===== config.mk =====
export PLATFORM = ihp-sg13g2
export DESIGN_NAME = derm_llr_scatter_flat
export DESIGN_NICKNAME = d
export VERILOG_FILES = /design/src/rtl/derm_llr_scatter_pkg.sv /design/src/rtl/derm_llr_scatter_if.sv /design/src/rtl/derm_llr_scatter_addr_gen.sv /design/src/rtl/derm_llr_scatter.sv /design/src/flat_wrapper.sv
export SDC_FILE = /design/constraint.sdc
export NUM_CORES = 1
export LEC_CHECK = 0
export ABC_CLOCK_PERIOD_IN_PS = 5560
export BUFFER_PORTS_ARGS = -buffer_cell sg13g2_buf_2
export CORE_UTILIZATION = 42
export DETAILED_ROUTE_END_ITERATION = 6
export PLACE_DENSITY = 0.68
export SLEW_MARGIN = 15
export SYNTH_ARGS = -nofsm -noshare
export SYNTH_HDL_FRONTEND = slang
export SYNTH_HIERARCHICAL = 1
export SYNTH_SLANG_ARGS = --single-unit
export TNS_END_PERCENT = 10

===== constraint.sdc =====
create_clock -name i_core_clk -period 5.56 [get_ports i_core_clk]
set_clock_uncertainty 0.1 [all_clocks]
set_input_delay 1.112 -clock i_core_clk [delete_from_list [all_inputs] [get_ports i_core_clk]]
set_output_delay 1.112 -clock i_core_clk [all_outputs]
set_load 0.02 [all_outputs]

===== src/rtl/derm_llr_scatter_pkg.sv =====
// derm_pkg: shared constants, FSM state type and LLR saturating-add helpers
// for the HARQ circular-buffer scatter block.
package derm_pkg;

  localparam int LLR_W   = 6;
  localparam int LLR_MAX = 31;
  localparam int LLR_MIN = -32;
  localparam int POP_MAX = 16;

  typedef enum logic [1:0] {
    IDLE = 2'd0,
    RUN  = 2'd1,
    DONE = 2'd2
  } state_t;

  // Sign-extended sum of two LLRs; one extra bit so overflow is visible.
  function automatic logic [LLR_W:0] llr_add(input logic [LLR_W-1:0] a,
                                             input logic [LLR_W-1:0] b);
    return {a[LLR_W-1], a} + {b[LLR_W-1], b};
  endfunction

  // Overflow of the 7-bit sum shows up as its top two bits disagreeing.
  function automatic logic llr_ovf(input logic [LLR_W:0] s);
    return s[LLR_W] != s[LLR_W-1];
  endfunction

  function automatic logic [LLR_W-1:0] llr_sat(input logic [LLR_W:0] s);
    if (llr_ovf(s)) return s[LLR_W] ? LLR_W'(LLR_MIN) : LLR_W'(LLR_MAX);
    return s[LLR_W-1:0];
  endfunction

endpackage


===== src/rtl/derm_llr_scatter_if.sv =====
// derm_llr_scatter_if: FIFO pop handshake plus HARQ buffer read/write bus.
// Signal names carry the direction as seen from the scatter block.
interface derm_llr_scatter_if #(
  parameter int NCB_W = 16,
  parameter int LLR_W = 6
);
  logic                 o_pop_permit;
  logic [3:0]           o_pop_amount;
  logic                 i_pop_enable;
  logic [16*LLR_W-1:0]  i_pop_data;
  logic                 o_rd_en;
  logic [NCB_W-1:0]     o_rd_addr;
  logic [LLR_W-1:0]     i_rd_data;
  logic                 o_wr_en;
  logic [NCB_W-1:0]     o_wr_addr;
  logic [LLR_W-1:0]     o_wr_data;

  modport master (
    output o_pop_permit, o_pop_amount, o_rd_en, o_rd_addr, o_wr_en, o_wr_addr, o_wr_data,
    input  i_pop_enable, i_pop_data, i_rd_data
  );

  modport slave (
    input  o_pop_permit, o_pop_amount, o_rd_en, o_rd_addr, o_wr_en, o_wr_addr, o_wr_data,
    output i_pop_enable, i_pop_data, i_rd_data
  );
endinterface


===== src/rtl/derm_llr_scatter_addr_gen.sv =====
// derm_addr_gen: circular-buffer position register. Steps by one, wraps at
// Ncb and jumps over the filler region in a single step.
module derm_addr_gen #(
  parameter int NCB_W = 16
) (
  input  logic             i_core_clk,
  input  logic             i_rx_rst,
  input  logic             i_load,
  input  logic             i_adv,
  input  logic [NCB_W-1:0] i_k0,
  input  logic [NCB_W-1:0] i_ncb,
  input  logic [NCB_W-1:0] i_fill_start,
  input  logic [NCB_W-1:0] i_fill_len,
  output logic [NCB_W-1:0] o_pos
);
  logic [NCB_W-1:0] r_pos;
  logic [NCB_W-1:0] w_inc;
  logic [NCB_W-1:0] w_nxt;

  // Next position: wrap first, then skip filler if we landed on its start.
  always_comb begin
    w_inc = r_pos + 1'b1;
    if (w_inc == i_ncb) w_inc = '0;
    w_nxt = w_inc;
    if ((i_fill_len != '0) && (w_inc == i_fill_start)) w_nxt = i_fill_start + i_fill_len;
  end

  // Position register: load k0 at job start, advance once per emitted LLR.
  always_ff @(posedge i_core_clk or posedge i_rx_rst) begin
    if (i_rx_rst)    r_pos <= '0;
    else if (i_load) r_pos <= i_k0;
    else if (i_adv)  r_pos <= w_nxt;
  end

  assign o_pos = r_pos;
endmodule


===== src/rtl/derm_llr_scatter.sv =====
// derm_llr_scatter: pops LLR chunks from the rate-matching FIFO, serialises
// them oldest-first and scatters them into the HARQ circular buffer, combining
// repeats with a saturating read-modify-write.
// Optional: define DERM_SAT_CNT_EN to add o_sat_cnt (clamped-combine count).
//
// state | meaning
// IDLE  | waiting for i_start; config latched on start
// RUN   | popping chunks, emitting one LLR per cycle (S0), writing (S1)
// DONE  | one-cycle o_done pulse after the E-th write
module derm_llr_scatter
  import derm_pkg::*;
#(
  parameter int NCB_W = 16,
  parameter int E_W   = 17
) (
  input  logic               i_core_clk,
  input  logic               i_rx_rst,
  input  logic               i_start,
  input  logic [E_W-1:0]     i_e_len,
  input  logic [NCB_W-1:0]   i_ncb,
  input  logic [NCB_W-1:0]   i_k0,
  input  logic [NCB_W-1:0]   i_fill_start,
  input  logic [NCB_W-1:0]   i_fill_len,
  derm_llr_scatter_if.master bus,
  output logic               o_busy,
  output logic               o_done
`ifdef DERM_SAT_CNT_EN
  ,
  output logic [E_W-1:0]     o_sat_cnt
`endif
);
  state_t                   r_state, w_state_nxt;
  logic [NCB_W-1:0]         r_ncb, r_fill_start, r_fill_len, w_pos;
  logic [E_W-1:0]           r_e_len, r_pop_left, r_wr_cnt, w_ring_len;
  logic [POP_MAX*LLR_W-1:0] r_ser_data;
  logic [4:0]               r_ser_cnt, w_cnt_m1, w_pop_num;
  logic                     w_start, w_run, w_emit, w_pop_req, w_pop, w_comb, w_last;
  logic [LLR_W-1:0]         w_llr;
  logic                     r_s1_vld, r_s1_comb, r_s1_last;
  logic [NCB_W-1:0]         r_s1_addr;
  logic [LLR_W-1:0]         r_s1_llr;
  logic [LLR_W:0]           w_sum;

  assign w_start    = i_start && (r_state == IDLE);
  assign w_run      = (r_state == RUN);
  assign w_emit     = w_run && (r_ser_cnt != 5'd0);
  assign w_pop_req  = w_run && (r_pop_left != '0) && (r_ser_cnt <= 5'd1);
  assign w_pop      = w_pop_req && bus.i_pop_enable;
  assign w_pop_num  = (r_pop_left >= E_W'(POP_MAX)) ? 5'(POP_MAX) : r_pop_left[4:0];
  assign w_cnt_m1   = r_ser_cnt - 5'd1;
  // Oldest held LLR sits at the highest occupied symbol.
  assign w_llr      = r_ser_data[w_cnt_m1[3:0]*LLR_W +: LLR_W];
  assign w_ring_len = E_W'(r_ncb - r_fill_len);
  assign w_comb     = (r_wr_cnt >= w_ring_len);
  assign w_last     = (r_wr_cnt == r_e_len - 1'b1);
  assign w_sum      = llr_add(r_s1_llr, bus.i_rd_data);

  derm_addr_gen #(.NCB_W(NCB_W)) u_addr_gen (
    .i_core_clk   (i_core_clk),
    .i_rx_rst     (i_rx_rst),
    .i_load       (w_start),
    .i_adv        (w_emit),
    .i_k0         (i_k0),
    .i_ncb        (r_ncb),
    .i_fill_start (r_fill_start),
    .i_fill_len   (r_fill_len),
    .o_pos        (w_pos)
  );

  // FSM state register.
  always_ff @(posedge i_core_clk or posedge i_rx_rst) begin
    if (i_rx_rst) r_state <= IDLE;
    else          r_state <= w_state_nxt;
  end

  // FSM next state: the job ends when the last LLR leaves the write stage.
  always_comb begin
    w_state_nxt = r_state;
    case (r_state)
      IDLE:    if (i_start) w_state_nxt = RUN;
      RUN:     if (r_s1_vld && r_s1_last) w_state_nxt = DONE;
      DONE:    w_state_nxt = IDLE;
      default: w_state_nxt = IDLE;
    endcase
  end

  // Config latch, pop bookkeeping and serialiser; a chunk may load in the
  // same cycle the last held LLR is emitted.
  always_ff @(posedge i_core_clk or posedge i_rx_rst) begin
    if (i_rx_rst) begin
      r_ncb        <= '0;
      r_fill_start <= '0;
      r_fill_len   <= '0;
      r_e_len      <= '0;
      r_pop_left   <= '0;
      r_wr_cnt     <= '0;
      r_ser_data   <= '0;
      r_ser_cnt    <= '0;
    end else if (w_start) begin
      r_ncb        <= i_ncb;
      r_fill_start <= i_fill_start;
      r_fill_len   <= i_fill_len;
      r_e_len      <= i_e_len;
      r_pop_left   <= i_e_len;
      r_wr_cnt     <= '0;
      r_ser_cnt    <= '0;
    end else begin
      if (w_pop) begin
        r_ser_data <= bus.i_pop_data;
        r_ser_cnt  <= w_pop_num;
        r_pop_left <= r_pop_left - E_W'(w_pop_num);
      end else if (w_emit) begin
        r_ser_cnt  <= r_ser_cnt - 5'd1;
      end
      if (w_emit) r_wr_cnt <= r_wr_cnt + 1'b1;
    end
  end

  // Write stage S1: a fixed one-cycle delay of S0, lined up with read data.
  always_ff @(posedge i_core_clk or posedge i_rx_rst) begin
    if (i_rx_rst) begin
      r_s1_vld  <= 1'b0;
      r_s1_comb <= 1'b0;
      r_s1_last <= 1'b0;
      r_s1_addr <= '0;
      r_s1_llr  <= '0;
    end else begin
      r_s1_vld  <= w_emit;
      r_s1_comb <= w_emit && w_comb;
      r_s1_last <= w_emit && w_last;
      r_s1_addr <= w_pos;
      r_s1_llr  <= w_llr;
    end
  end

`ifdef DERM_SAT_CNT_EN
  // Count combines whose sum had to be clamped; holds after the job.
  always_ff @(posedge i_core_clk or posedge i_rx_rst) begin
    if (i_rx_rst)                                  o_sat_cnt <= '0;
    else if (w_start)                              o_sat_cnt <= '0;
    else if (r_s1_vld && r_s1_comb && llr_ovf(w_sum)) o_sat_cnt <= o_sat_cnt + 1'b1;
  end
`endif

  assign bus.o_pop_permit = w_pop_req;
  assign bus.o_pop_amount = (r_pop_left == '0) ? 4'd0 : w_cnt_m1_pop();
  assign bus.o_rd_en      = w_emit && w_comb;
  assign bus.o_rd_addr    = w_pos;
  assign bus.o_wr_en      = r_s1_vld;
  assign bus.o_wr_addr    = r_s1_addr;
  assign bus.o_wr_data    = r_s1_comb ? llr_sat(w_sum) : r_s1_llr;
  assign o_busy           = (r_state == RUN) || (r_state == DONE);
  assign o_done           = (r_state == DONE);

  function automatic logic [3:0] w_cnt_m1_pop();
    logic [4:0] v;
    v = w_pop_num - 5'd1;
    return v[3:0];
  endfunction
endmodule


===== src/flat_wrapper.sv =====
// flat-port wrapper written by rule: the top's interface ports become plain ports
module derm_llr_scatter_flat import derm_pkg::*;
#(
  parameter int NCB_W = 16,
  parameter int E_W   = 17
)
  (i_core_clk, i_rx_rst, i_start, i_e_len, i_ncb, i_k0, i_fill_start, i_fill_len, o_busy, o_done, bus_o_pop_permit, bus_o_pop_amount, bus_o_rd_en, bus_o_rd_addr, bus_o_wr_en, bus_o_wr_addr, bus_o_wr_data, bus_i_pop_enable, bus_i_pop_data, bus_i_rd_data);
  derm_llr_scatter_if #(.NCB_W(NCB_W)) bus_i ();
  input  logic i_core_clk;
  input  logic i_rx_rst;
  input  logic i_start;
  input  logic [E_W-1:0] i_e_len;
  input  logic [NCB_W-1:0] i_ncb;
  input  logic [NCB_W-1:0] i_k0;
  input  logic [NCB_W-1:0] i_fill_start;
  input  logic [NCB_W-1:0] i_fill_len;
  output logic o_busy;
  output logic o_done;
  output wire logic [$bits(bus_i.o_pop_permit)-1:0] bus_o_pop_permit;
  output wire logic [$bits(bus_i.o_pop_amount)-1:0] bus_o_pop_amount;
  output wire logic [$bits(bus_i.o_rd_en)-1:0] bus_o_rd_en;
  output wire logic [$bits(bus_i.o_rd_addr)-1:0] bus_o_rd_addr;
  output wire logic [$bits(bus_i.o_wr_en)-1:0] bus_o_wr_en;
  output wire logic [$bits(bus_i.o_wr_addr)-1:0] bus_o_wr_addr;
  output wire logic [$bits(bus_i.o_wr_data)-1:0] bus_o_wr_data;
  input wire logic [$bits(bus_i.i_pop_enable)-1:0] bus_i_pop_enable;
  input wire logic [$bits(bus_i.i_pop_data)-1:0] bus_i_pop_data;
  input wire logic [$bits(bus_i.i_rd_data)-1:0] bus_i_rd_data;
  assign bus_o_pop_permit = bus_i.o_pop_permit;
  assign bus_o_pop_amount = bus_i.o_pop_amount;
  assign bus_o_rd_en = bus_i.o_rd_en;
  assign bus_o_rd_addr = bus_i.o_rd_addr;
  assign bus_o_wr_en = bus_i.o_wr_en;
  assign bus_o_wr_addr = bus_i.o_wr_addr;
  assign bus_o_wr_data = bus_i.o_wr_data;
  assign bus_i.i_pop_enable = bus_i_pop_enable;
  assign bus_i.i_pop_data = bus_i_pop_data;
  assign bus_i.i_rd_data = bus_i_rd_data;
  derm_llr_scatter #(.NCB_W(NCB_W), .E_W(E_W)) u_core (.i_core_clk(i_core_clk), .i_rx_rst(i_rx_rst), .i_start(i_start), .i_e_len(i_e_len), .i_ncb(i_ncb), .i_k0(i_k0), .i_fill_start(i_fill_start), .i_fill_len(i_fill_len), .bus(bus_i), .o_busy(o_busy), .o_done(o_done));
endmodule

* Word-level counts from Yosys, hierarchy flattened
Cells that the tools add are included.
** Word-level totals
- Register bits after elaboration :: 243
- Input port bits :: 187
- Output and inout bits :: 47
- Logic and storage cells :: 79
** Cells by class
- $add $sub $neg :: 9
- $mul :: 1
- Magnitude comparators :: 3
- Equality and inequality tests :: 8
- Shift-type cells :: 1
- Muxes and demuxes :: 21
- Bitwise gates (word level) :: 1
- Reduce and logical (&&, ||, !) cells :: 20
** Operators by type and width (number)
- $shiftx A96 B8 Y6 :: 1
- $mux W17 :: 4
- $mux W16 :: 4
- $eq A16 B16 Y1 :: 2
- $mux W6 :: 4
- $mux W5 :: 4
- $add A17 B1 Y17 const B :: 1
- $eq A17 B17 Y1 :: 1
- $ge A17 B17 Y1 :: 1
- $ge A17 B5 Y1 const B :: 1
- $logic_not A17 Y1 :: 1
- $reduce_bool A17 Y1 :: 1
- $sub A16 B16 Y17 :: 1
- $sub A17 B1 Y17 const B :: 1
- $sub A17 B5 Y17 :: 1
- $add A16 B1 Y16 const B :: 1
- $add A16 B16 Y16 :: 1
- $reduce_bool A16 Y1 :: 1
- $logic_and A1 B1 Y1 :: 9
- $add A6 B6 Y7 :: 1
- $mul A4 B2 Y6 const B :: 1
- $le A5 B1 Y1 const B :: 1
- $reduce_bool A5 Y1 :: 1
- $sub A5 B1 Y5 const B :: 1
- other kinds (15) :: 19

* Logic depth before layout (Yosys ltp)
- Word-level depth :: 8
- Depth in mapped cells :: 18
- Depth with buffers taken out :: 12

* Hierarchy
The synthesis kept the hierarchy.
** Modules (own cells, without submodules)
- derm_llr_scatter :: times used 1, cells an instance 1151, area each 21485.0 µm², sequential area each 11120.5 µm²
- derm_addr_gen :: times used 1, cells an instance 469, area each 5350.2 µm², sequential area each 783.8 µm²

* Worst setup path after synthesis
Ideal clock, no wire load.
- Path kind :: input to output
- Start :: input port bus_i_rd_data[1]
- End :: output port bus_o_wr_data[0]
- Arrival :: 2.315 ns
- Data required time :: 4.348 ns
- Path slack :: 2.033 ns
- Stages :: 12
- Path buffers :: 1
- Cells stage by stage :: a22oi_1 > or2_1 > a21oi_1 > a21oi_1 > nor2_1 > nand2_1 > and2_1 > buf_1 > nand2_1 > a21o_1 > o21ai_1 > a22oi_1
** Between the ends
- Cells in the longest elaborated chain, start to end :: 5
- Elaborated cells on any way between the ends :: 7
- Classes of those cells :: add/sub: 1; eq/ne: 1; mux: 5
** RTL lines
- start: declaration :: RTL line flat_wrapper.sv:28 : input wire logic [$bits(bus_i.i_rd_data)-1:0] bus_i_rd_data;
- $add A6 B6 Y7 * :: RTL line derm_llr_scatter_pkg.sv:19 : return {a[LLR_W-1], a} + {b[LLR_W-1], b};
- $mux W6 or $ne A1 B1 Y1 (tied branches) :: RTL line derm_llr_scatter_pkg.sv:28, derm_llr_scatter_pkg.sv:24
- $mux W6 or $mux W1 (tied branches) :: RTL line derm_llr_scatter_pkg.sv:28 : if (llr_ovf(s)) return s[LLR_W] ? LLR_W'(LLR_MIN) : LLR_W'(LLR_MAX);
- $mux W6 * :: RTL line derm_llr_scatter_pkg.sv:29 : return s[LLR_W-1:0];
- $mux W6 * :: RTL line derm_llr_scatter.sv:151 : assign bus.o_wr_data = r_s1_comb ? llr_sat(w_sum) : r_s1_llr;
- end: declaration :: RTL line flat_wrapper.sv:25 : output wire logic [$bits(bus_i.o_wr_data)-1:0] bus_o_wr_data;
Every way passes the cells marked *; elsewhere a longest branch is shown, timed or not. The select of a mux whose other input is x is not followed.

* Worst setup path in the final report
- Start :: register u_core.r_fill_len[1]
- End :: output port bus_o_rd_en
** Between the ends
- Cells in the longest elaborated chain, start to end :: 3
** RTL lines
- start: declaration :: RTL line derm_llr_scatter.sv:33 : logic [NCB_W-1:0] r_ncb, r_fill_start, r_fill_len, w_pos;
- start signal: assignment :: RTL line derm_llr_scatter.sv:102 : r_fill_len <= i_fill_len;
- $sub A16 B16 Y17 :: RTL line derm_llr_scatter.sv:53 : assign w_ring_len = E_W'(r_ncb - r_fill_len);
- $ge A17 B17 Y1 :: RTL line derm_llr_scatter.sv:54 : assign w_comb = (r_wr_cnt >= w_ring_len);
- $logic_and A1 B1 Y1 :: RTL line derm_llr_scatter.sv:147 : assign bus.o_rd_en = w_emit && w_comb;
- end: declaration :: RTL line flat_wrapper.sv:21 : output wire logic [$bits(bus_i.o_rd_en)-1:0] bus_o_rd_en;
Every way passes these cells.

==> flow_metrics.tcl <==
set metrics [dict create \
    final_util_pct 48.5 \
    maxSlewViolCount 0 \
    die-area_mm2 0.0828 \
    die_w_um 288 \
    worstSetupEndpointType "output port" \
    netlist-cell-type-count 42 \
    track_usage_pct 9.44 \
    start_util_pct 42.6 \
    synth_seq_cells 243 \
    wl_metal4_um 1770 \
    dp_hpwl_um 49500 \
    clockRootBuffer "buf_8" \
    grt_pass1_wl_um 92100 \
    nWellTaps 0 \
    ant_nets 0 \
    drc 0 \
    h-tree-depth 3 \
    insertion_delay_ns 0.30 \
    power-per-cell-area_mw_per_mm2 270 \
    yosys.area.top_type "dfrbpq_1" \
    area_growth_pct 13.7 \
    routedWlPerCell_um 31.9 \
    drtIter0Drc 833 \
    ys.warnings.count 5 \
    path_max_fanout 8 \
    firstDrtPassIters 5 \
    total_leakage_power_nw 2210 \
    cts_tree "done" \
    final_nets 2097 \
    drv_fanout 0 \
    syn_area_per_cell_um2 16.6 \
    multi_input_area_mm2 0.0133 \
    clock-sinks 243 \
    synth_nets 1807 \
    antenna_found_initial 0 \
    crit_required_ns 4.35 \
    numCtsBuffers 40 \
    setup_viol 0 \
    wirelength_um 60900 \
    core_area_mm2 0.0630 \
    metal3WireLength_um 27300 \
    fill_cells 3710 \
    final_cell_mix "243 x dfrbpq_1, 234 x buf_2, 178 x mux2_1" \
    hp-class "flop to flop" \
    synth_area_mm2 0.0268 \
    tns_ns 0 \
    min_from "u_core/u_addr_gen/o_pos[1]$_DFFE_PP0P_" \
    worst_pin_slew_ns 0.392 \
    gp_congestion 0.535 \
    setup.worst_path.class "flop to output port" \
    cts_setup_buffers 0 \
    yosysSeqAreaShare_pct 44.4 \
    port_buffers 233 \
    wl_metal2_um 31800 \
    post-route-min-period_ns 3.91 \
    chipHeight_um 288 \
    final_hold_viol_count 0 \
    cts.clk_slew.worst_paths_ns 0.03 \
    overflow 0 \
    avgViaCountPerCell 6.62 \
    diodes 0 \
    period_share_pct 70.4 \
    cts_resized 0 \
    grt_pass1_vias 13100 \
    outcome "completed" \
    crit_arrival_ns 2.70 \
    rsz0062_at_grt "false" \
    drv_cap 0 \
    yosysTopAreaCellShare_pct 44.4 \
    syn_inst 1620 \
    postCtsHoldBufs 0 \
    critPathLaunch "u_core/r_fill_len[1]$_DFFE_PP0P_" \
    slew_headroom_pct 84.4 \
    routed.top_layer "Metal5" \
    clock_path_buffers 3 \
    ir_drop_mv 3.30 \
    rows 66 \
    ios 234 \
    synthTopCellsByArea "dfrbpq_1 44%, mux2_1 12%, o21ai_1 4.7%, xnor2_1 4.2%, nor2_1 3.3%" \
    r2r_start "u_core/u_addr_gen/o_pos[3]$_DFFE_PP0P_" \
    drive_gt1_share_pct 15.7 \
    final_common_cell "dfrbpq_1" \
    crit_path_start_kind "flop" \
    fmax_mhz 256 \
    vias 12600 \
    grt_max_degree 9 \
    area.sequential_mm2 0.0119 \
]
-- synth_stat cells --
cell type	count
a21o_1	22
buf_1	84
nor4_1	25
mux4_1	7
nand4_1	24
or4_1	2
nor2b_1	44
nand2_1	106
nor3_2	3
inv_1	83
or3_1	7
dfrbpq_1	243
nand2b_1	37
and4_1	6
and3_2	3
buf_4	9
or2_1	23
nor2_1	123
and2_2	1
a21oi_1	74
nand2_2	2
buf_16	1
and2_1	34
xnor2_1	77
o21ai_1	140
a221oi_1	36
nor4_2	6
nor2_2	2
xor2_1	35
nor3_1	47
nand3b_1	5
or2_2	1
mux2_1	178
and3_1	8
a22oi_1	43
nand2b_2	1
buf_8	6
nand3_1	42
nor2b_2	2
a21oi_2	2
buf_2	25
and4_2	1
-- flip-flops by register name, indices dropped and copies added, names as in the netlist --
name	cells
u_core/r_wr_cnt	17
u_core/r_ser_data	96
u_core/r_ser_cnt	5
u_core/r_ncb	16
u_core/r_s1_comb	1
u_core/r_fill_start	16
u_core/r_state	2
u_core/r_fill_len	16
u_core/u_addr_gen/o_pos	16
u_core/bus.o_wr_en	1
u_core/bus.o_wr_addr	16
u_core/r_s1_llr	6
u_core/r_e_len	17
u_core/r_s1_last	1
u_core/r_pop_left	17
-- report_power, final --
part | internal (mW) | switching (mW)
clock | 0.979 | 0.525
sequential | 3.38 | 0.447
combinational | 1.34 | 1.57
total | 5.70 | 2.55
-- critical path, cell delays in order, from the launching register on --
cell,delay [ns]
dfrbpq_1,0.22
buf_1,0.19
nor2b_1,0.07
o21ai_1,0.27
a221oi_1,0.19
o21ai_1,0.29
nand2_1,0.11
xor2_1,0.12
a221oi_1,0.18
o21ai_1,0.10
a22oi_1,0.13
nor2_1,0.08
o21ai_1,0.27
buf_2,0.18
-- through the flow --
stage	hold slack, ns	cells	power (mW)	instance area [um2]	worst slack, ns
6_report	0.120	1910	8.25	30500	1.65
5_1_grt	0.134	1910	8.72	30500	1.34
4_1_cts	0.126	1910	8.26	30500	1.60
3_5_place_dp	0.114	1868	6.73	28800	1.75
3_3_place_gp	0.114	1868	6.65	28800	1.89
2_1_floorplan	0.158	1620	5.97	26800	0.299
-- layer usage --
| layer | up-vias | track usage (%) |
|---|---|---|
| Metal5 | - | 0 |
| Metal3 | 337 | 15.4 |
| Metal4 | 8 | 0.124 |
| Metal2 | 5875 | 23.0 |
| Metal1 | 6420 | - |
-- logic make-up after synthesis --
family	synth area share [%]
xor+xnor	6.06
simple gates	18.5
buf+inv	5.98
compound gates	12.1
mux	13.0
flops	44.4
-- cell type report --
| type | instances | share of cell area, % |
|---|---|---|
| clock buffer | 42 | 5.60 |
| inverter | 83 | 1.48 |
| multi-input combinational | 1169 | 43.7 |
| sequential | 243 | 39.0 |
| timing repair buffer | 373 | 10.3 |
-- path summary, 6_finish.rpt --
path	cells after the start	slack (ns)	to
worst max register to register	16	2.00	u_core/u_addr_gen/o_pos[7]$_DFFE_PP0P_
max in group asynchronous	7	3.16	u_core/r_ser_data[61]$_DFFE_PP0P_
worst min-delay path	0	0.12	u_core/bus.o_wr_addr[1]$_DFF_PP0_
worst min register to register	0	0.12	u_core/bus.o_wr_addr[1]$_DFF_PP0_
min in group asynchronous	2	1.02	u_core/u_addr_gen/o_pos[5]$_DFFE_PP0P_
worst max-delay path	13	1.65	bus_o_rd_en
Power figures use the tool's default switching activity.
